This design was run with modified .lib files in place of the original ASAP7 PDK's. Gate delays, capacitances and power were changed (see the excerpt below), so these are not the results of the original ASAP7. The PDK's .lef, .gds and wire RC files are unchanged.

<file path="config.mk">
export PLATFORM = asap7
export DESIGN_NAME = pci_initiator
export DESIGN_NICKNAME = d
export VERILOG_FILES = /design/src/rtl/pci_pkg.sv /design/src/rtl/pci_devsel_timer.sv /design/src/rtl/pci_initiator.sv
export SDC_FILE = /design/constraint.sdc
export NUM_CORES = 1
export LEC_CHECK = 0
export ABC_AREA = 1
export BUFFER_PORTS_ARGS = -buffer_cell BUFx2_ASAP7_75t_R
export CORE_ASPECT_RATIO = 1.25
export CORE_UTILIZATION = 46
export CORNER = WC
export CTS_CLUSTER_DIAMETER = 50
export CTS_CLUSTER_SIZE = 24
export DETAILED_ROUTE_END_ITERATION = 6
export PLACE_DENSITY = 0.78
export SETUP_SLACK_MARGIN = 30.0
export SLEW_MARGIN = 20
export SYNTH_ARGS = -nofsm -noshare
export SYNTH_HDL_FRONTEND = slang
export SYNTH_SLANG_ARGS = --single-unit
export WC_NLDM_LIB_FILES = /design/modified/asap7sc7p5t_AO_RVT_SS_nldm_211120.lib /design/modified/asap7sc7p5t_INVBUF_RVT_SS_nldm_220122.lib /design/modified/asap7sc7p5t_OA_RVT_SS_nldm_211120.lib /design/modified/asap7sc7p5t_SIMPLE_RVT_SS_nldm_211120.lib /design/modified/asap7sc7p5t_SEQ_RVT_SS_nldm_220123.lib
</file>
<file path="constraint.sdc">
# times in ps, capacitances in fF
create_clock -name clk -period 530 [get_ports clk]
set_input_delay 132.5 -clock clk [delete_from_list [all_inputs] [get_ports clk]]
set_output_delay 132.5 -clock clk [all_outputs]
set_load 0.5 [all_outputs]
</file>
<file path="src/rtl/pci_pkg.sv">
// Shared definitions for the PCI initiator: command codes, FSM states and
// completion status codes.
package pci_pkg;

    localparam logic [3:0] CMD_MEM_READ  = 4'h6;
    localparam logic [3:0] CMD_MEM_WRITE = 4'h7;

    typedef enum logic [2:0] {
        S_IDLE,
        S_ADDR,
        S_DATA,
        S_LAST,
        S_TURN
    } state_t;

    typedef enum logic [1:0] {
        ST_OK     = 2'd0,
        ST_MABORT = 2'd1,
        ST_RETRY  = 2'd2,
        ST_DISC   = 2'd3
    } status_t;

endpackage

</file>
<file path="src/rtl/pci_devsel_timer.sv">
// DEVSEL# wait timer: clears on the address phase, counts while enabled and
// flags the final waited clock so the FSM can master-abort on that edge.
module pci_devsel_timer #(
    parameter int DEVSEL_TIMEOUT = 5
) (
    input  logic clk,
    input  logic rst_n,
    input  logic clr,
    input  logic en,
    output logic timeout
);

    localparam int CW = $clog2(DEVSEL_TIMEOUT + 1);

    logic [CW-1:0] cnt_q;
    logic [CW-1:0] cnt_d;

    always_comb begin
        cnt_d = cnt_q;
        if (clr) begin
            cnt_d = '0;
        end else if (en && (cnt_q != CW'(DEVSEL_TIMEOUT))) begin
            cnt_d = cnt_q + CW'(1);
        end
    end

    always_ff @(posedge clk) begin
        if (!rst_n) begin
            cnt_q <= '0;
        end else begin
            cnt_q <= cnt_d;
        end
    end

    assign timeout = en && (cnt_q == CW'(DEVSEL_TIMEOUT - 1));

endmodule

</file>
<file path="src/rtl/pci_initiator.sv">
// PCI memory read/write initiator. Optional bus parity outputs (par, par_oe)
// are built when PCI_INITIATOR_PARITY_EN is defined.
module pci_initiator
    import pci_pkg::*;
#(
    parameter int LEN_W          = 4,
    parameter int DEVSEL_TIMEOUT = 5
) (
    input  logic             clk,
    input  logic             rst_n,
    input  logic             req_valid,
    output logic             req_ready,
    input  logic             req_write,
    input  logic [31:0]      req_addr,
    input  logic [LEN_W-1:0] req_len,
    input  logic [3:0]       req_be,
    input  logic [31:0]      wr_data,
    output logic             wr_ack,
    output logic [31:0]      rd_data,
    output logic             rd_valid,
    output logic             done,
    output logic [1:0]       status,
    output logic             frame_n,
    output logic             irdy_n,
    output logic [3:0]       cbe,
    output logic [31:0]      ad_out,
    output logic             ad_oe,
    input  logic [31:0]      ad_in,
    input  logic             devsel_n,
    input  logic             trdy_n,
    input  logic             stop_n
`ifdef PCI_INITIATOR_PARITY_EN
    ,
    output logic             par,
    output logic             par_oe
`endif
);

    state_t           state_q, state_d;
    status_t          status_q, status_d;
    logic             write_q, write_d;
    logic [31:0]      addr_q, addr_d;
    logic [LEN_W-1:0] len_q, len_d;
    logic [3:0]       be_q, be_d;
    logic [LEN_W-1:0] cnt_q, cnt_d;
    logic             any_q, any_d;
    logic             stopped_q, stopped_d;
    logic             abort_q, abort_d;
    logic [31:0]      rd_data_q, rd_data_d;
    logic             rd_valid_q, rd_valid_d;

    logic in_data, xfer, tstop;
    logic tmr_clr, tmr_en, timeout;

    assign in_data = (state_q == S_DATA) || (state_q == S_LAST);
    assign xfer    = in_data && !abort_q && !devsel_n && !trdy_n;
    assign tstop   = in_data && !abort_q && !devsel_n && !stop_n;
    assign tmr_en  = in_data && !abort_q && devsel_n;

    pci_devsel_timer #(
        .DEVSEL_TIMEOUT(DEVSEL_TIMEOUT)
    ) u_timer (
        .clk    (clk),
        .rst_n  (rst_n),
        .clr    (tmr_clr),
        .en     (tmr_en),
        .timeout(timeout)
    );

    always_comb begin
        state_d    = state_q;
        status_d   = status_q;
        write_d    = write_q;
        addr_d     = addr_q;
        len_d      = len_q;
        be_d       = be_q;
        cnt_d      = cnt_q;
        any_d      = any_q;
        stopped_d  = stopped_q;
        abort_d    = abort_q;
        rd_data_d  = rd_data_q;
        rd_valid_d = 1'b0;
        req_ready  = 1'b0;
        frame_n    = 1'b1;
        irdy_n     = 1'b1;
        ad_oe      = 1'b0;
        ad_out     = '0;
        cbe        = '0;
        wr_ack     = 1'b0;
        done       = 1'b0;
        tmr_clr    = 1'b0;

        if (xfer) begin
            cnt_d = cnt_q - LEN_W'(1);
            any_d = 1'b1;
            if (write_q) begin
                wr_ack = 1'b1;
            end else begin
                rd_data_d  = ad_in;
                rd_valid_d = 1'b1;
            end
        end

        unique case (state_q)
            S_IDLE: begin
                req_ready = 1'b1;
                if (req_valid) begin
                    write_d = req_write;
                    addr_d  = req_addr;
                    len_d   = req_len;
                    be_d    = req_be;
                    state_d = S_ADDR;
                end
            end
            S_ADDR: begin
                frame_n   = 1'b0;
                ad_oe     = 1'b1;
                ad_out    = addr_q;
                cbe       = write_q ? CMD_MEM_WRITE : CMD_MEM_READ;
                cnt_d     = (len_q == '0) ? LEN_W'(1) : len_q;
                any_d     = 1'b0;
                stopped_d = 1'b0;
                abort_d   = 1'b0;
                tmr_clr   = 1'b1;
                state_d   = (len_q > LEN_W'(1)) ? S_DATA : S_LAST;
            end
            S_DATA: begin
                frame_n = 1'b0;
                irdy_n  = 1'b0;
                cbe     = be_q;
                ad_oe   = write_q;
                ad_out  = write_q ? wr_data : 32'h0;
                if (timeout) begin
                    abort_d = 1'b1;
                    state_d = S_LAST;
                end else if (tstop) begin
                    stopped_d = 1'b1;
                    state_d   = S_LAST;
                end else if (xfer && (cnt_q == LEN_W'(2))) begin
                    state_d = S_LAST;
                end
            end
            S_LAST: begin
                irdy_n = 1'b0;
                cbe    = be_q;
                ad_oe  = write_q;
                ad_out = write_q ? wr_data : 32'h0;
                if (abort_q) begin
                    status_d = ST_MABORT;
                    state_d  = S_TURN;
                end else if (timeout) begin
                    abort_d = 1'b1;
                end else if (xfer || tstop) begin
                    state_d = S_TURN;
                    if (stopped_q || tstop) begin
                        status_d = (any_q || xfer) ? ST_DISC : ST_RETRY;
                    end else begin
                        status_d = ST_OK;
                    end
                end
            end
            S_TURN: begin
                done    = 1'b1;
                state_d = S_IDLE;
            end
            default: state_d = S_IDLE;
        endcase
    end

    always_ff @(posedge clk) begin
        if (!rst_n) begin
            state_q    <= S_IDLE;
            status_q   <= ST_OK;
            write_q    <= 1'b0;
            addr_q     <= '0;
            len_q      <= '0;
            be_q       <= '0;
            cnt_q      <= '0;
            any_q      <= 1'b0;
            stopped_q  <= 1'b0;
            abort_q    <= 1'b0;
            rd_data_q  <= '0;
            rd_valid_q <= 1'b0;
        end else begin
            state_q    <= state_d;
            status_q   <= status_d;
            write_q    <= write_d;
            addr_q     <= addr_d;
            len_q      <= len_d;
            be_q       <= be_d;
            cnt_q      <= cnt_d;
            any_q      <= any_d;
            stopped_q  <= stopped_d;
            abort_q    <= abort_d;
            rd_data_q  <= rd_data_d;
            rd_valid_q <= rd_valid_d;
        end
    end

    assign rd_data  = rd_data_q;
    assign rd_valid = rd_valid_q;
    assign status   = status_q;

`ifdef PCI_INITIATOR_PARITY_EN
    // PAR trails AD/CBE by one clock, as the bus requires.
    logic par_q, par_d;
    logic par_oe_q, par_oe_d;

    always_comb begin
        par_d    = ^{ad_out, cbe};
        par_oe_d = ad_oe;
    end

    always_ff @(posedge clk) begin
        if (!rst_n) begin
            par_q    <= 1'b0;
            par_oe_q <= 1'b0;
        end else begin
            par_q    <= par_d;
            par_oe_q <= par_oe_d;
        end
    end

    assign par    = par_q;
    assign par_oe = par_oe_q;
`endif

endmodule

</file>
<file path="asap7_excerpts/config.mk">
# Excerpt of asap7/config.mk
# The design's config.mk overrides what is set with ?=.
export DONT_USE_CELLS          = *x1p*_ASAP7* *xp*_ASAP7*
export DONT_USE_CELLS          += SDF* ICG*
export MIN_ROUTING_LAYER       ?= M2
export MIN_CLK_ROUTING_LAYER   ?= M4
export MAX_ROUTING_LAYER       ?= M7
</file>
<file path="asap7_excerpts/tech.lef">
# Excerpt of asap7/lef/asap7_tech_1x_201209.lef
LAYER M2
  TYPE ROUTING ;
  DIRECTION HORIZONTAL ;
  WIDTH 0.018 ;
  PITCH 0.045 0.036 ;
END M2
LAYER M3
  TYPE ROUTING ;
  DIRECTION VERTICAL ;
  PITCH 0.036 ;
  WIDTH 0.018 ;
END M3
LAYER M4
  TYPE ROUTING ;
  DIRECTION HORIZONTAL ;
  PITCH 0.048 ;
  WIDTH 0.024 ;
END M4
LAYER M5
  TYPE ROUTING ;
  DIRECTION VERTICAL ;
  PITCH 0.048 ;
  WIDTH 0.024 ;
END M5
LAYER M6
  TYPE ROUTING ;
  DIRECTION HORIZONTAL ;
  PITCH 0.064 ;
  WIDTH 0.032 ;
END M6
LAYER M7
  TYPE ROUTING ;
  DIRECTION VERTICAL ;
  PITCH 0.064 ;
  WIDTH 0.032 ;
  TYPE ROUTING ;
  DIRECTION VERTICAL ;
END M7
# Excerpt of asap7/lef/asap7sc7p5t_28_R_1x_220121a.lef
SITE asap7sc7p5t
  CLASS CORE ;
  SIZE 0.054 BY 0.270 ;
END asap7sc7p5t
</file>
<file path="asap7_excerpts/setRC.tcl">
# Excerpt of asap7/setRC.tcl
# Resistance in kohm and capacitance in fF, per um of wire. Final timing uses extracted values instead.
set_layer_rc -layer M2 -resistance 4.62311E-02 -capacitance 1.84542E-01
set_layer_rc -layer M3 -resistance 3.63251E-02 -capacitance 1.53955E-01
set_layer_rc -layer M4 -resistance 2.03083E-02 -capacitance 1.89434E-01
set_layer_rc -layer M5 -resistance 1.93005E-02 -capacitance 1.71593E-01
set_layer_rc -layer M6 -resistance 1.18619E-02 -capacitance 1.76146E-01
set_layer_rc -layer M7 -resistance 1.25311E-02 -capacitance 1.47030E-01
set_wire_rc -signal -resistance 3.23151E-02 -capacitance 1.73323E-01
set_wire_rc -clock -resistance 5.13971E-02 -capacitance 1.44549E-01
</file>
<file path="asap7_excerpts/modified/cells.lib">
/* Modified .lib (not the original ASAP7 values) */
/* An excerpt, not the whole library; the values are the modified ones that the flow read. It holds,
   for a selection of cell families, the type with the most total area after synthesis of the first
   run. Some cells of the worst setup path after synthesis of the first run are included. Delay
   tables are given for some arcs of that path, cut to the rows and columns near its slews and
   loads. Where several tables fit an arc's edges, the slowest sets its delay; tables that set no
   delay on this path are left out. The other tables are samples, cut to their first index points.
   Units and nominal conditions, the same in each file, are given once. Other cells, attributes and
   tables are omitted. */
/* /design/modified/asap7sc7p5t_AO_RVT_SS_nldm_211120.lib (modified) */
library (asap7sc7p5t_AO_RVT_SS_nldm_211120) {
  delay_model : table_lookup;
  capacitive_load_unit (1,ff);
  leakage_power_unit : "1pW";
  time_unit : "1ps";
  voltage_unit : "1V";
  nom_voltage : 0.63;
  lu_table_template (delay_template_7x7_x1) {
    variable_1 : input_net_transition;
    variable_2 : total_output_net_capacitance;
  }
  cell (AO32x1_ASAP7_75t_R) {
    area : 0.11664;
    pin (Y) {
      direction : output;
      function : "(A1 * A2 * A3) + (B1 * B2)";
      timing () {
        related_pin : "A3";
        timing_sense : positive_unate;
        timing_type : combinational;
        when : "(A1 * A2 * B1 * !B2)";
        cell_fall (delay_template_7x7_x1) {
          index_1 ("40, 80");
          index_2 ("0.72, 1.44, 2.88");
          values ( \
            "66.345, 72.9141, 83.7868", \
            "77.8818, 84.5928, 95.439" \
          );
        }
      }
    }
    pin (A1) {
      direction : input;
      capacitance : 0.509006;
      rise_capacitance : 0.505876;
      fall_capacitance : 0.509006;
    }
    pin (A2) {
      direction : input;
      capacitance : 0.417311;
      rise_capacitance : 0.417311;
      fall_capacitance : 0.414387;
    }
    pin (A3) {
      direction : input;
      capacitance : 0.469958;
      rise_capacitance : 0.469958;
      fall_capacitance : 0.465794;
    }
    pin (B1) {
      direction : input;
      capacitance : 0.452777;
      rise_capacitance : 0.452777;
      fall_capacitance : 0.452521;
    }
    pin (B2) {
      direction : input;
      capacitance : 0.406672;
      rise_capacitance : 0.406672;
      fall_capacitance : 0.402105;
    }
  }
  cell (AOI21x1_ASAP7_75t_R) {
    area : 0.11664;
    leakage_power () {
      value : 1320.4;
    }
    pin (Y) {
      direction : output;
      function : "(!A1 * !B) + (!A2 * !B)";
    }
    pin (A1) {
      direction : input;
      capacitance : 1.1221;
      rise_capacitance : 1.11268;
      fall_capacitance : 1.1221;
    }
    pin (A2) {
      direction : input;
      capacitance : 0.965034;
      rise_capacitance : 0.965034;
      fall_capacitance : 0.962582;
    }
    pin (B) {
      direction : input;
      capacitance : 1.16232;
      rise_capacitance : 1.16232;
      fall_capacitance : 1.16002;
    }
  }
}
/* /design/modified/asap7sc7p5t_INVBUF_RVT_SS_nldm_220122.lib (modified) */
library (asap7sc7p5t_INVBUF_RVT_SS_nldm_211120) {
  lu_table_template (delay_template_7x7_x1) {
    variable_1 : input_net_transition;
    variable_2 : total_output_net_capacitance;
  }
  power_lut_template (power_template_7x7_x1) {
    variable_1 : input_transition_time;
    variable_2 : total_output_net_capacitance;
  }
  cell (BUFx2_ASAP7_75t_R) {
    area : 0.0729;
    leakage_power () {
      value : 848.655;
    }
    pin (Y) {
      direction : output;
      function : "A";
      timing () {
        related_pin : "A";
        timing_sense : positive_unate;
        timing_type : combinational;
        cell_fall (delay_template_7x7_x1) {
          index_1 ("40, 80, 160, 320");
          index_2 ("1.44, 2.88, 5.76");
          values ( \
            "45.1878, 50.4494, 59.3412", \
            "57.7273, 63.3376, 72.5715", \
            "74.122, 80.3337, 90.0517", \
            "95.1828, 102.144, 112.745" \
          );
        }
      }
      internal_power () {
        related_pin : "A";
        rise_power (power_template_7x7_x1) {
          index_1 ("5, 10, 20");
          index_2 ("1.44, 2.88, 5.76");
          values ( \
            "0.113655, 0.118832, 0.122883", \
            "0.112084, 0.117087, 0.121182", \
            "0.108627, 0.112867, 0.117189" \
          );
        }
      }
    }
    pin (A) {
      direction : input;
      capacitance : 0.460915;
      rise_capacitance : 0.460915;
      fall_capacitance : 0.460801;
    }
  }
  cell (INVx1_ASAP7_75t_R) {
    area : 0.04374;
    leakage_power () {
      value : 396.008;
    }
    pin (Y) {
      direction : output;
      function : "!A";
    }
    pin (A) {
      direction : input;
      capacitance : 0.706095;
      rise_capacitance : 0.706095;
      fall_capacitance : 0.705297;
    }
  }
  cell (INVx3_ASAP7_75t_R) {
    area : 0.0729;
    pin (Y) {
      direction : output;
      function : "!A";
      timing () {
        related_pin : "A";
        timing_sense : negative_unate;
        timing_type : combinational;
        cell_fall (delay_template_7x7_x1) {
          index_1 ("80, 160");
          index_2 ("2.88, 5.76, 11.52, 23.04");
          values ( \
            "42.5917, 58.3422, 80.89, 114.222", \
            "57.7216, 79.7826, 111.713, 157.556" \
          );
        }
      }
    }
    pin (A) {
      direction : input;
      capacitance : 2.00345;
      rise_capacitance : 2.00345;
      fall_capacitance : 2.00056;
    }
  }
}
/* /design/modified/asap7sc7p5t_OA_RVT_SS_nldm_211120.lib (modified) */
library (asap7sc7p5t_OA_RVT_SS_nldm_211120) {
  lu_table_template (delay_template_7x7_x1) {
    variable_1 : input_net_transition;
    variable_2 : total_output_net_capacitance;
  }
  power_lut_template (power_template_7x7_x1) {
    variable_1 : input_transition_time;
    variable_2 : total_output_net_capacitance;
  }
  cell (OA211x2_ASAP7_75t_R) {
    area : 0.11664;
    leakage_power () {
      value : 1593.75;
    }
    pin (Y) {
      direction : output;
      function : "(A1 * B * C) + (A2 * B * C)";
      timing () {
        related_pin : "A1";
        timing_sense : positive_unate;
        timing_type : combinational;
        cell_rise (delay_template_7x7_x1) {
          index_1 ("5, 10");
          index_2 ("1.44, 2.88, 5.76");
          values ( \
            "51.4541, 60.3274, 75.1807", \
            "53.3411, 62.1927, 77.0639" \
          );
        }
      }
      internal_power () {
        related_pin : "C";
        when : "(!A1 * A2 * B)";
        rise_power (power_template_7x7_x1) {
          index_1 ("5, 10");
          index_2 ("1.44, 2.88, 5.76");
          values ( \
            "0.0807542, 0.0828705, 0.0858794", \
            "0.0803746, 0.082497, 0.0855338" \
          );
        }
      }
    }
    pin (A1) {
      direction : input;
      capacitance : 0.443468;
      rise_capacitance : 0.441053;
      fall_capacitance : 0.443468;
    }
    pin (A2) {
      direction : input;
      capacitance : 0.471775;
      rise_capacitance : 0.471775;
      fall_capacitance : 0.471334;
    }
    pin (B) {
      direction : input;
      capacitance : 0.357643;
      rise_capacitance : 0.357643;
      fall_capacitance : 0.352736;
    }
    pin (C) {
      direction : input;
      capacitance : 0.367653;
      rise_capacitance : 0.367653;
      fall_capacitance : 0.360904;
    }
  }
}
/* /design/modified/asap7sc7p5t_SIMPLE_RVT_SS_nldm_211120.lib (modified) */
library (asap7sc7p5t_SIMPLE_RVT_SS_nldm_211120) {
  lu_table_template (delay_template_7x7_x1) {
    variable_1 : input_net_transition;
    variable_2 : total_output_net_capacitance;
  }
  cell (AND2x2_ASAP7_75t_R) {
    area : 0.08748;
    leakage_power () {
      value : 2010.03;
    }
    pin (Y) {
      direction : output;
      function : "(A * B)";
      timing () {
        related_pin : "A";
        timing_sense : positive_unate;
        timing_type : combinational;
        cell_rise (delay_template_7x7_x1) {
          index_1 ("5, 10");
          index_2 ("1.44, 2.88");
          values ( \
            "48.7304, 58.5013", \
            "51.186, 60.9522" \
          );
        }
      }
    }
    pin (A) {
      direction : input;
      capacitance : 0.375897;
      rise_capacitance : 0.375897;
      fall_capacitance : 0.367209;
    }
    pin (B) {
      direction : input;
      capacitance : 0.411926;
      rise_capacitance : 0.411506;
      fall_capacitance : 0.411926;
    }
  }
  cell (NAND2x1_ASAP7_75t_R) {
    area : 0.08748;
    leakage_power () {
      value : 571.144;
    }
    pin (Y) {
      direction : output;
      function : "(!A) + (!B)";
    }
    pin (A) {
      direction : input;
      capacitance : 0.924899;
      rise_capacitance : 0.924899;
      fall_capacitance : 0.89242;
    }
    pin (B) {
      direction : input;
      capacitance : 0.924444;
      rise_capacitance : 0.924352;
      fall_capacitance : 0.924444;
    }
  }
  cell (NAND2x2_ASAP7_75t_R) {
    area : 0.1458;
    pin (Y) {
      direction : output;
      function : "(!A) + (!B)";
      timing () {
        related_pin : "B";
        timing_sense : negative_unate;
        timing_type : combinational;
        cell_rise (delay_template_7x7_x1) {
          index_1 ("40, 80, 160");
          index_2 ("2.88, 5.76");
          values ( \
            "31.3522, 41.8539", \
            "41.8718, 56.0171", \
            "56.5522, 76.0083" \
          );
        }
      }
    }
    pin (A) {
      direction : input;
      capacitance : 1.79122;
      rise_capacitance : 1.79122;
      fall_capacitance : 1.73033;
    }
    pin (B) {
      direction : input;
      capacitance : 1.91095;
      rise_capacitance : 1.91095;
      fall_capacitance : 1.90864;
    }
  }
  cell (NOR2x1_ASAP7_75t_R) {
    area : 0.08748;
    leakage_power () {
      value : 770.942;
    }
    pin (Y) {
      direction : output;
      function : "(!A * !B)";
      timing () {
        related_pin : "A";
        timing_sense : negative_unate;
        timing_type : combinational;
        cell_rise (delay_template_7x7_x1) {
          index_1 ("5, 10, 20");
          index_2 ("0.72, 1.44");
          values ( \
            "16.7336, 22.3138", \
            "18.6922, 24.3137", \
            "22.0826, 27.7462" \
          );
        }
      }
    }
    pin (A) {
      direction : input;
      capacitance : 0.883793;
      rise_capacitance : 0.858306;
      fall_capacitance : 0.883793;
    }
    pin (B) {
      direction : input;
      capacitance : 0.898315;
      rise_capacitance : 0.898315;
      fall_capacitance : 0.896695;
    }
  }
  cell (OR3x1_ASAP7_75t_R) {
    area : 0.08748;
    leakage_power () {
      value : 913.322;
    }
    pin (Y) {
      direction : output;
      function : "(A) + (B) + (C)";
      timing () {
        related_pin : "A";
        timing_sense : positive_unate;
        timing_type : combinational;
        cell_rise (delay_template_7x7_x1) {
          index_1 ("5, 10");
          index_2 ("0.72, 1.44, 2.88");
          values ( \
            "18.6733, 23.4039, 32.4687", \
            "20.3661, 25.12, 34.2275" \
          );
        }
      }
    }
    pin (A) {
      direction : input;
      capacitance : 0.527212;
      rise_capacitance : 0.527212;
      fall_capacitance : 0.526501;
    }
    pin (B) {
      direction : input;
      capacitance : 0.490467;
      rise_capacitance : 0.484137;
      fall_capacitance : 0.490467;
    }
    pin (C) {
      direction : input;
      capacitance : 0.490967;
      rise_capacitance : 0.48239;
      fall_capacitance : 0.490967;
    }
  }
  cell (XOR2x2_ASAP7_75t_R) {
    area : 0.16038;
    leakage_power () {
      value : 2633.22;
    }
    pin (Y) {
      direction : output;
      function : "(A * !B) + (!A * B)";
      timing () {
        related_pin : "A";
        timing_sense : positive_unate;
        timing_type : combinational;
        when : "!B";
        cell_rise (delay_template_7x7_x1) {
          index_1 ("5, 10");
          index_2 ("1.44, 2.88");
          values ( \
            "34.9883, 41.4554", \
            "36.5311, 42.9843" \
          );
        }
      }
    }
    pin (A) {
      direction : input;
      capacitance : 0.711694;
      rise_capacitance : 0.658146;
      fall_capacitance : 0.711694;
    }
    pin (B) {
      direction : input;
      capacitance : 0.756971;
      rise_capacitance : 0.756971;
      fall_capacitance : 0.750248;
    }
  }
}
/* /design/modified/asap7sc7p5t_SEQ_RVT_SS_nldm_220123.lib (modified) */
library (asap7sc7p5t_SEQ_RVT_SS_nldm_220123) {
  lu_table_template (delay_template_7x7) {
    variable_1 : input_net_transition;
    variable_2 : total_output_net_capacitance;
  }
  power_lut_template (passive_power_template_7x1) {
    variable_1 : input_transition_time;
  }
  cell (DFFHQNx1_ASAP7_75t_R) {
    area : 0.2916;
    leakage_power () {
      value : 1825.98;
    }
    pin (QN) {
      direction : output;
      function : "IQN";
      timing () {
        related_pin : "CLK";
        timing_sense : non_unate;
        timing_type : rising_edge;
        cell_rise (delay_template_7x7) {
          index_1 ("5, 10, 20");
          index_2 ("2.88, 5.76");
          values ( \
            "122.885, 152.018", \
            "125.379, 154.508", \
            "130.445, 159.585" \
          );
        }
      }
    }
    pin (CLK) {
      direction : input;
      capacitance : 0.442172;
      rise_capacitance : 0.442101;
      fall_capacitance : 0.442172;
      internal_power () {
        when : "(!D * !QN)";
        fall_power (passive_power_template_7x1) {
          index_1 ("5, 10");
          values ( \
            "0.257242, 0.256043" \
          );
        }
      }
    }
    pin (D) {
      direction : input;
      capacitance : 0.519479;
      rise_capacitance : 0.519479;
      fall_capacitance : 0.51347;
    }
    ff (IQN,IQNN) {
      clocked_on : "CLK";
      next_state : "!D";
    }
  }
}
</file>
# results with the modified .lib
* Cells and area after synthesis of the first run, for the excerpt's cell types
** Instances and area
- DFFHQNx1 :: number 89, area of all instances 25.952 µm²
- BUFx2 :: number 69, area of all instances 5.030 µm²
- OA211x2 :: number 41, area of all instances 4.782 µm²
- AOI21x1 :: number 40, area of all instances 4.666 µm²
- OR3x1 :: number 48, area of all instances 4.199 µm²
- INVx1 :: number 90, area of all instances 3.937 µm²
- AO32x1 :: number 33, area of all instances 3.849 µm²
- NAND2x1 :: number 15, area of all instances 1.312 µm²
- NOR2x1 :: number 14, area of all instances 1.225 µm²
- NAND2x2 :: number 4, area of all instances 0.583 µm²
- XOR2x2 :: number 2, area of all instances 0.321 µm²
- AND2x2 :: number 2, area of all instances 0.175 µm²
- INVx3 :: number 2, area of all instances 0.146 µm²
- other types (23) :: number 84, area of all instances 10.104 µm²
- all cells :: number 533, area of all instances 66.281 µm²

* Worst setup path after synthesis of the first run, arc by arc
No wires, ideal clock.
** Launch
- Path type :: register to output
- Clock arrival at the launching flip-flop :: 0.0 ps
** Arc by arc
- DFFHQNx1 :: pins CLK -> QN, edge in and out rise -> rise, input transition 0.0 ps, fanout 3, output load 2.91 fF, arc delay 120.7 ps
- INVx3 :: pins A -> Y, edge in and out rise -> fall, input transition 81.9 ps, fanout 5, output load 7.11 fF, arc delay 64.2 ps
- NAND2x2 :: pins B -> Y, edge in and out fall -> rise, input transition 68.8 ps, fanout 5, output load 3.53 fF, arc delay 41.9 ps
- INVx1 :: pins A -> Y, edge in and out rise -> fall, input transition 48.4 ps, fanout 9, output load 4.18 fF, arc delay 66.5 ps
- BUFx2 :: pins A -> Y, edge in and out fall -> fall, input transition 80.9 ps, fanout 10, output load 5.41 fF, arc delay 71.7 ps
- AO32x1 :: pins A3 -> Y, edge in and out fall -> fall, input transition 40.5 ps, fanout 1, output load 0.50 fF, arc delay 64.5 ps
** At the end point
- Data arrival time :: 429.4 ps
- Data required time :: 397.5 ps
- Path slack :: -31.9 ps

# results with the modified .lib
==> impl_metrics.ini, run 1 <==
[floorplanning]
io_pins = 188
core.rowCount = 49
design.die.area_um2 = 196
core-area_um2 = 141
floorplan.die.width_um = 12.7
initial_utilization_pct = 46.9
die_y_um = 15.4

[cells_and_area]
n_antenna_cell = 0
filler_cell_count = 695
area_growth_pct = 32.8
nets = 825
layout_commonest_cell = BUFx2
drive_above_1_share_pct = 52.2
mostFrequentLayoutCells = BUFx2, DFFHQNx1, INVx1

[yosys]
post_synth_xor_area_fraction_pct = 0.726
postSynthNetCount = 644
yosys_warnings = 1
area_share_of_fa_ha_maj_cells_after_synthesis_pct = 0
synthDistinctLibCells = 36
synth_compound_gate_area_share_pct = 28.6
netlist.area_leader.share_pct = 39.2
syn_inst = 533
synth_comb_area_leader = compound AO/OA/AOI/OAI gates
synth_seq_cells = 89
area_share_of_and_or_nand_nor_cells_after_synthesis_pct = 14.5
synth_largest_area_cell = DFFHQNx1
synth-seq-area-share_pct = 39.2
syn_avg_cell_area_um2 = 0.124
ys_top_cells_by_area = DFFHQNx1, BUFx2, OA211x2, AOI21x1, OR3x1
netlist_area_um2 = 66.3

[timing]
rsz0062_at_grt = yes
final-hold-violation-count = 0
setup_viol = 92
layout_setup_ws_ps = -116
fmax_mhz = 1550
period_share_pct = 122
period_minus_slack_ps = 646
worst_clock_skew_ps = 6.08
tightestPinTransition_ps = 141
hold_ws_ps = 63.8
slew_viol_final = 0
timing.setup.tns_ps = -5575
worst_max_slew_margin_expressed_relative_to_the_limit_pct = 55.8

[clocking]
clk_root_buffer_cell = BUFx4
insertion_delay_ps = 105
cts_hold_buf = 0
clk_transition_reported_paths_ps = 44
cts.sink_count = 89
cts-htree-levels = 3
clockBufferDepth = 2
cts_tree = built
cts_made_buffers = 9

[pwr]
leakage_nw = 733
p_per_area_nw_per_um2 = 5930
power.clock.fraction_pct = 16.2
total_switching_power_w = 0.000221
power_frac_seq_pct = 27.5
comb_power_share_pct = 56.3
power_w = 0.000522
switching_share_pct = 42.4
peak_supply_drop_mv = 2.82
power.internal_w = 0.000300

[global_route]
grt_first_pass_wirelength_um = 2500
via_count_of_the_first_global_routing_pass = 5198
grt_overflow = 0
largest_net_degree_at_the_start_of_global_routing = 43
global_route.usage.total_pct = 9.56

[routing]
detail_route.wl_per_cell_um = 1.92
drc = 0
drtIter0Drc = 116
firstDrtPassIters = 3
vias = 5399
detail-route-antenna-nets = 0
route.final.wire_length_um = 1570
viasPerCell = 6.61

[setup_path]
worst-path-max-fanout = 9
start_kind = register
worst_setup_path_end_kind = output pin
kind_of_critical_path = register to output pin
cp_data_arrival_time_ps = 513
cp.required_ps = 398

[status]
violations_in_the_final_reports = negative setup slack
result_of_the_run = finished, violations left

[placement]
placement.setup.worst_slack_ps = 2.81
gpl.final_weighted_congestion = 0.562
place_hpwl_um = 1110
buffer_ports.inserted = 187

[job]
max_cap_violations = 0

[min_path]
hold_path.class = primary input to register
## Yosys cell counts (all sizes together)
library cell / count
NAND2: 19
AO32: 33
AO21: 9
AOI22: 1
AOI21: 40
XNOR2: 1
BUF: 81
AOI221: 1
OA22: 1
OR2: 2
OR3: 48
OAI21: 4
NOR2: 17
OA21: 32
AOI211: 3
XOR2: 2
AND3: 2
OR4: 1
DFFHQN: 89
NAND3: 5
AO22: 1
AND2: 2
AND4: 1
NOR3: 1
INV: 96
OA211: 41
## logic make-up (layout without fill, tap and decap cells)
logic type | Yosys count | count (layout)
AOI/OAI and AO/OA | 166 | 166
buffers and inverters | 177 | 363
and+or+nand+nor | 98 | 98
xor gates and xnor gates | 3 | 3
DFF | 89 | 89
## final timing paths
path | start | endpoint | slack (ps) | cells after the start
min reg2reg | stopped_q$_SDFFE_PN0P_ | stopped_q$_SDFFE_PN0P_ | 112 | 1
max | state_q[2]$_SDFFE_PN0P_ | cbe[0] | -116 | 6
min | ad_in[25] | rd_data[25]$_SDFFE_PN0P_ | 64 | 2
max reg2reg | state_q[1]$_SDFFE_PN0P_ | rd_data[3]$_SDFFE_PN0P_ | -48 | 13
## metal layers
layer / wire length, um / vias up / GRT usage (%)
M3: 741 / 388 / 18.8
M2: 547 / 2809 / 19.3
M4: 209 / 76 / 5.50
M6: 0 / 0 / 0
M7: 0 / - / 0
M5: 71 / 0 / 3.22
M1: - / 2126 / -
## state kept, by name (all words and copies together), names as in the netlist
name	cells
rd_valid	1
cnt_q	4
addr_q	32
stopped_q	1
u_timer.cnt_q	3
write_q	1
be_q	4
rd_data	32
abort_q	1
status	2
any_q	1
state_q	3
len_q	4
## cell type report
class,count,area [um2],area share [%]
clock buffer,15,1.68,1.90
tap,98,2.86,3.25
multi-input combinational,267,29.5,33.5
inverter,96,4.58,5.20
sequential,89,26.0,29.5
timing repair buffer,251,23.4,26.6
clock inverter,1,0.0583,0.0662
## power by group through the flow
stage               combinational [W]  sequential, W   clock, W
floorplan                    0.000195       0.000147          0
global placement             0.000231       0.000147          0
detailed placement           0.000236       0.000148          0
CTS                          0.000284       0.000144  0.0000860
global route                 0.000308       0.000146  0.0000910
finish                       0.000294       0.000144  0.0000847
## critical path: stages, from the launching register on
cell and delay [ps]:
DFFHQNx1 141, INVx2 38, OR3x2 68, INVx5 35, BUFx6f 42, AO32x1 50, BUFx3 34
## per-stage QoR
| step | std cells | cell area [um2] | util [%] |
|---|---|---|---|
| after floorplan | 533 | 67.0 | - |
| after global placement | 770 | 79.4 | 56.2 |
| after detailed placement | 770 | 79.4 | 56.2 |
| after CTS | 811 | 87.0 | 61.5 |
| after global routing | 817 | 88.0 | 62.2 |
| final | 817 | 88.0 | 62.2 |
## what timing repair did
item,in CTS,in global routing
cloned,12,0
endpoints found under the setup margin,119,125
pin swaps,26,16
setup buffers,14,8
resized for setup,98,16
(Power assumes the default switching activity.)
==> inputs of run 2 (changes only) <==
GPL_TIMING_DRIVEN = 0   (was unset)
# results with the modified .lib
==> impl_metrics.ini, run 2 (synthesis gave the netlist of run 1 again) <==
[global_route]
grt_first_pass_wirelength_um = 2680
grt_overflow = 0
global_route.usage.total_pct = 10.3
largest_net_degree_at_the_start_of_global_routing = 15
via_count_of_the_first_global_routing_pass = 5690

[clocking]
cts_hold_buf = 0
cts_tree = built
clk_transition_reported_paths_ps = 47
cts.sink_count = 89
clockBufferDepth = 2
insertion_delay_ps = 106
cts_made_buffers = 9
cts-htree-levels = 3
clk_root_buffer_cell = BUFx4

[cells_and_area]
drive_above_1_share_pct = 56.3
layoutNonFillerInstCount = 895
area_growth_pct = 46.7
layout_commonest_cell = BUFx2
n_antenna_cell = 0
multiInputGateArea_um2 = 29.6
mostFrequentLayoutCells = BUFx2, DFFHQNx1, INVx1
seqCellArea_um2 = 26.0
fin_util_pct = 68.7
filler_cell_count = 657
nets = 905

[routing]
vias = 5675
detail-route-antenna-nets = 0
viasPerCell = 6.34
detail_route.wl_per_cell_um = 1.89
drtIter0Drc = 99
route.layer.m2.wl_um = 563
firstDrtPassIters = 4
m4WireLength_um = 200
route.final.wire_length_um = 1690
routed-wl-m3_um = 852
drc = 0

[floorplanning]
io_pins = 188
initial_utilization_pct = 46.9
floorplan.die.width_um = 12.7
design.die.area_um2 = 196
core.rowCount = 49
core-area_um2 = 141
die_y_um = 15.4

[timing]
rsz0062_at_grt = yes
worst_max_slew_margin_expressed_relative_to_the_limit_pct = 25.5
period_share_pct = 126
period_minus_slack_ps = 668
final-hold-violation-count = 0
worst_clock_skew_ps = 8.17
timing.setup.tns_ps = -10651
tightestPinTransition_ps = 238
setup_viol = 126
slew_viol_final = 0
fmax_mhz = 1500
layout_setup_ws_ps = -138

[status]
result_of_the_run = finished, violations left
violations_in_the_final_reports = negative setup slack

[setup_path]
worst-r2r-setup-slack_ps = -122
reg2reg_to = rd_data[9]$_SDFFE_PN0P_
crit_cells = 7
worst_path_max_delay_cell = DFFHQNx1
path_cells = INVx3, OR3x1, BUFx6f, INVx8, BUFx6f, AO32x1, BUFx2
cp_top_family = buffers and inverters
timing.critical_path.buf_inv = 5
kind_of_critical_path = register to output pin
cp_data_arrival_time_ps = 536
start_kind = register
worst_setup_path_end_kind = output pin
crit-reg2reg-launch = state_q[1]$_SDFFE_PN0P_
worst-path-max-fanout = 10
path_common_cell = BUFx6f
reg2regPathDepth = 15
cp.required_ps = 398
worst_path_largest_cell_delay_ps = 142

[placement]
gpl.final_weighted_congestion = 0.569
buffer_ports.inserted = 187
placement.setup.worst_slack_ps = -59.9
dp.cells = 818
place_hpwl_um = 1240

[job]
max_cap_violations = 0

[pwr]
p_per_area_nw_per_um2 = 6080
leakage_nw = 843
power_w = 0.000591
peak_supply_drop_mv = 2.52

[min_path]
holdCritStartpoint = ad_in[25]
hold_depth = 2
hold_end = rd_data[25]$_SDFFE_PN0P_
hold_path.class = primary input to register
[run 2: report_power, final]
part	switching, W	internal [W]
Clock	0.0000519	0.0000299
Combinational	0.000170	0.000193
Sequential	0.0000199	0.000125
[run 2: worst max-delay path by stage]
stage	start	endpoint	slack, ps
2_1_floorplan	state_q[1]$_SDFFE_PN0P_	rd_data[10]$_SDFFE_PN0P_	-18
3_3_place_gp	state_q[1]$_SDFFE_PN0P_	ad_out[20]	-57
3_5_place_dp	state_q[1]$_SDFFE_PN0P_	ad_out[20]	-60
6_report	state_q[1]$_SDFFE_PN0P_	ad_out[9]	-138
5_1_grt	state_q[1]$_SDFFE_PN0P_	ad_out[9]	-159
4_1_cts	state_q[1]$_SDFFE_PN0P_	ad_out[0]	-137
[run 2: final cells by class]
class	instances	area share, %
Multi-Input combinational cell	268	30.4
Sequential cell	89	26.7
Timing Repair Buffer	250	23.9
Buffer	80	9.73
Inverter	96	4.68
Tap cell	98	2.94
Clock buffer	11	1.33
Clock inverter	3	0.255
[run 2: stage by stage]
step | instance area (um2) | hold WS (ps)
after detailed placement | 83.5 | 113
after CTS | 95.7 | 58.1
after floorplan | 67.0 | 109
final | 97.2 | 60.5
after global placement | 83.5 | 112
after global routing | 97.2 | 49.9
[run 2: routing by layer]
metal  global-route usage (%)  share of wire (%)  vias up
M7                          0                  0        -
M6                          0                  0        0
M5                       3.95                4.5        0
M4                       4.94                 12       83
M3                       21.7                 50      366
M2                       19.7                 33     2940
M1                          -                  -     2286
[run 2: timing repair]
| action | 4_1_cts | 5_1_grt |
|---|---|---|
| setup buffers | 41 | 13 |
| hold endpoints to repair | 0 | 0 |
| pin swaps | 34 | 27 |
| resized for setup | 160 | 18 |
| setup endpoints to repair | 126 | 131 |
| gates cloned | 13 | 1 |
==> inputs of run 3 (changes only) <==
MAX_ROUTING_LAYER = M5   (was unset)
# results with the modified .lib
==> impl_metrics.ini, run 3 (synthesis gave the netlist of run 1 again) <==
[floorplanning]
core.rowCount = 49
io_pins = 188
design.die.area_um2 = 196
floorplan.die.width_um = 12.7
initial_utilization_pct = 46.9
die_y_um = 15.4
core-area_um2 = 141

[placement]
place_hpwl_um = 1240
buffer_ports.inserted = 187
dp.cells = 818
gpl.final_weighted_congestion = 0.635

[pwr]
p_per_area_nw_per_um2 = 6190
total_switching_power_w = 0.000246
power_frac_seq_pct = 24.0
leakage_nw = 850
power.internal_w = 0.000359
comb_power_share_pct = 62.6
switching_share_pct = 40.6
power.clock.fraction_pct = 13.5
power_w = 0.000606
peak_supply_drop_mv = 2.52

[cells_and_area]
area_growth_pct = 47.7
fin_util_pct = 69.2
layoutNonFillerInstCount = 898
drive_above_1_share_pct = 56.5
n_antenna_cell = 0
nets = 908
layout_commonest_cell = BUFx2
mostFrequentLayoutCells = BUFx2, DFFHQNx1, INVx1

[timing]
period_minus_slack_ps = 670
timing.setup.tns_ps = -10978
layout_setup_ws_ps = -140
tightestPinTransition_ps = 240
final-hold-violation-count = 0
rsz0062_at_grt = yes
period_share_pct = 126
setup_viol = 126
slew_viol_final = 0
worst_clock_skew_ps = 8.43
worst_max_slew_margin_expressed_relative_to_the_limit_pct = 25.0
fmax_mhz = 1490

[global_route]
grt_first_pass_wirelength_um = 2670
global_route.usage.total_pct = 13.4
largest_net_degree_at_the_start_of_global_routing = 15
grt_overflow = 0
via_count_of_the_first_global_routing_pass = 5674

[setup_path]
worst-r2r-setup-slack_ps = -121
start_kind = register
worst_setup_path_end_kind = output pin
kind_of_critical_path = register to output pin
cp_data_arrival_time_ps = 538
reg2reg_to = rd_data[9]$_SDFFE_PN0P_
crit-reg2reg-launch = state_q[1]$_SDFFE_PN0P_
worst-path-max-fanout = 10
cp.required_ps = 398
reg2regPathDepth = 15

[clocking]
cts.sink_count = 89
insertion_delay_ps = 107
clockBufferDepth = 2
cts-htree-levels = 3
cts_hold_buf = 0
cts_made_buffers = 9
clk_transition_reported_paths_ps = 46
cts_tree = built
clk_root_buffer_cell = BUFx4

[min_path]
hold_path.class = primary input to register
holdCritStartpoint = ad_in[25]
hold_end = rd_data[25]$_SDFFE_PN0P_
hold_depth = 2

[routing]
firstDrtPassIters = 4
vias = 5683
detail-route-antenna-nets = 0
drc = 0
drtIter0Drc = 129
route.final.wire_length_um = 1700
viasPerCell = 6.33
detail_route.wl_per_cell_um = 1.90

[status]
result_of_the_run = finished, violations left
violations_in_the_final_reports = negative setup slack

[job]
max_cap_violations = 0
-- run 3: how the worst max path moves through the flow --
stage | startpoint | endpoint | cells past startpoint
floorplan | state_q[1]$_SDFFE_PN0P_ | rd_data[10]$_SDFFE_PN0P_ | 10
global placement | state_q[1]$_SDFFE_PN0P_ | ad_out[20] | 6
detailed placement | state_q[1]$_SDFFE_PN0P_ | ad_out[20] | 6
CTS | state_q[1]$_SDFFE_PN0P_ | ad_out[0] | 7
global route | state_q[1]$_SDFFE_PN0P_ | ad_out[9] | 7
finish | state_q[1]$_SDFFE_PN0P_ | ad_out[0] | 7
-- run 3: power by group through the flow --
stage | clock (W) | sequential (W) | combinational, W
after floorplan | 0 | 0.000147 | 0.000195
after global placement | 0 | 0.000149 | 0.000252
after detailed placement | 0 | 0.000149 | 0.000256
after CTS | 0.0000826 | 0.000145 | 0.000350
after global routing | 0.0000878 | 0.000147 | 0.000395
final | 0.0000817 | 0.000145 | 0.000379
-- run 3: layout make-up --
class / count / area [um2]
Sequential cell: 89 / 26.0
Inverter: 96 / 4.55
Clock buffer: 11 / 1.30
Clock inverter: 3 / 0.248
Fill cell: 653 / 43.6
Tap cell: 98 / 2.86
Buffer: 81 / 9.87
Timing Repair Buffer: 252 / 23.5
Multi-Input combinational cell: 268 / 29.6
-- run 3: per-stage QoR --
step                      setup WS, ps  area, um2  hold slack (ps)
after CTS                         -137       95.7             58.1
final                             -140       97.9             61.1
after global placement           -56.8       83.5              112
after floorplan                  -17.8       67.0              109
after detailed placement         -60.0       83.5              113
after global routing              -159       97.9             50.3
-- run 3: layer usage --
layer / wire length, um / vias to the layer above / GRT usage (%)
M5: 71 / 0 / 3.22
M1: - / 2292 / -
M3: 867 / 363 / 21.8
M2: 595 / 2949 / 20.6
M7: 0 / - / -
M6: 0 / 0 / -
M4: 170 / 79 / 4.55
-- run 3: repair_timing --
item                                    4_1_cts  5_1_grt
gates resized for setup                     160       24
gates cloned                                 13        3
setup buffers                                41       13
endpoints found under the hold margin         0        0
pin swaps                                    34       17
endpoints found under the setup margin      126      131
-- run 3: critical path: stages, from the launching register on --
cell	delay, ps
DFFHQNx1	142
INVx3	49
OR3x1	55
BUFx6f	38
INVx8	26
BUFx6f	37
AO32x1	47
BUFx2	34
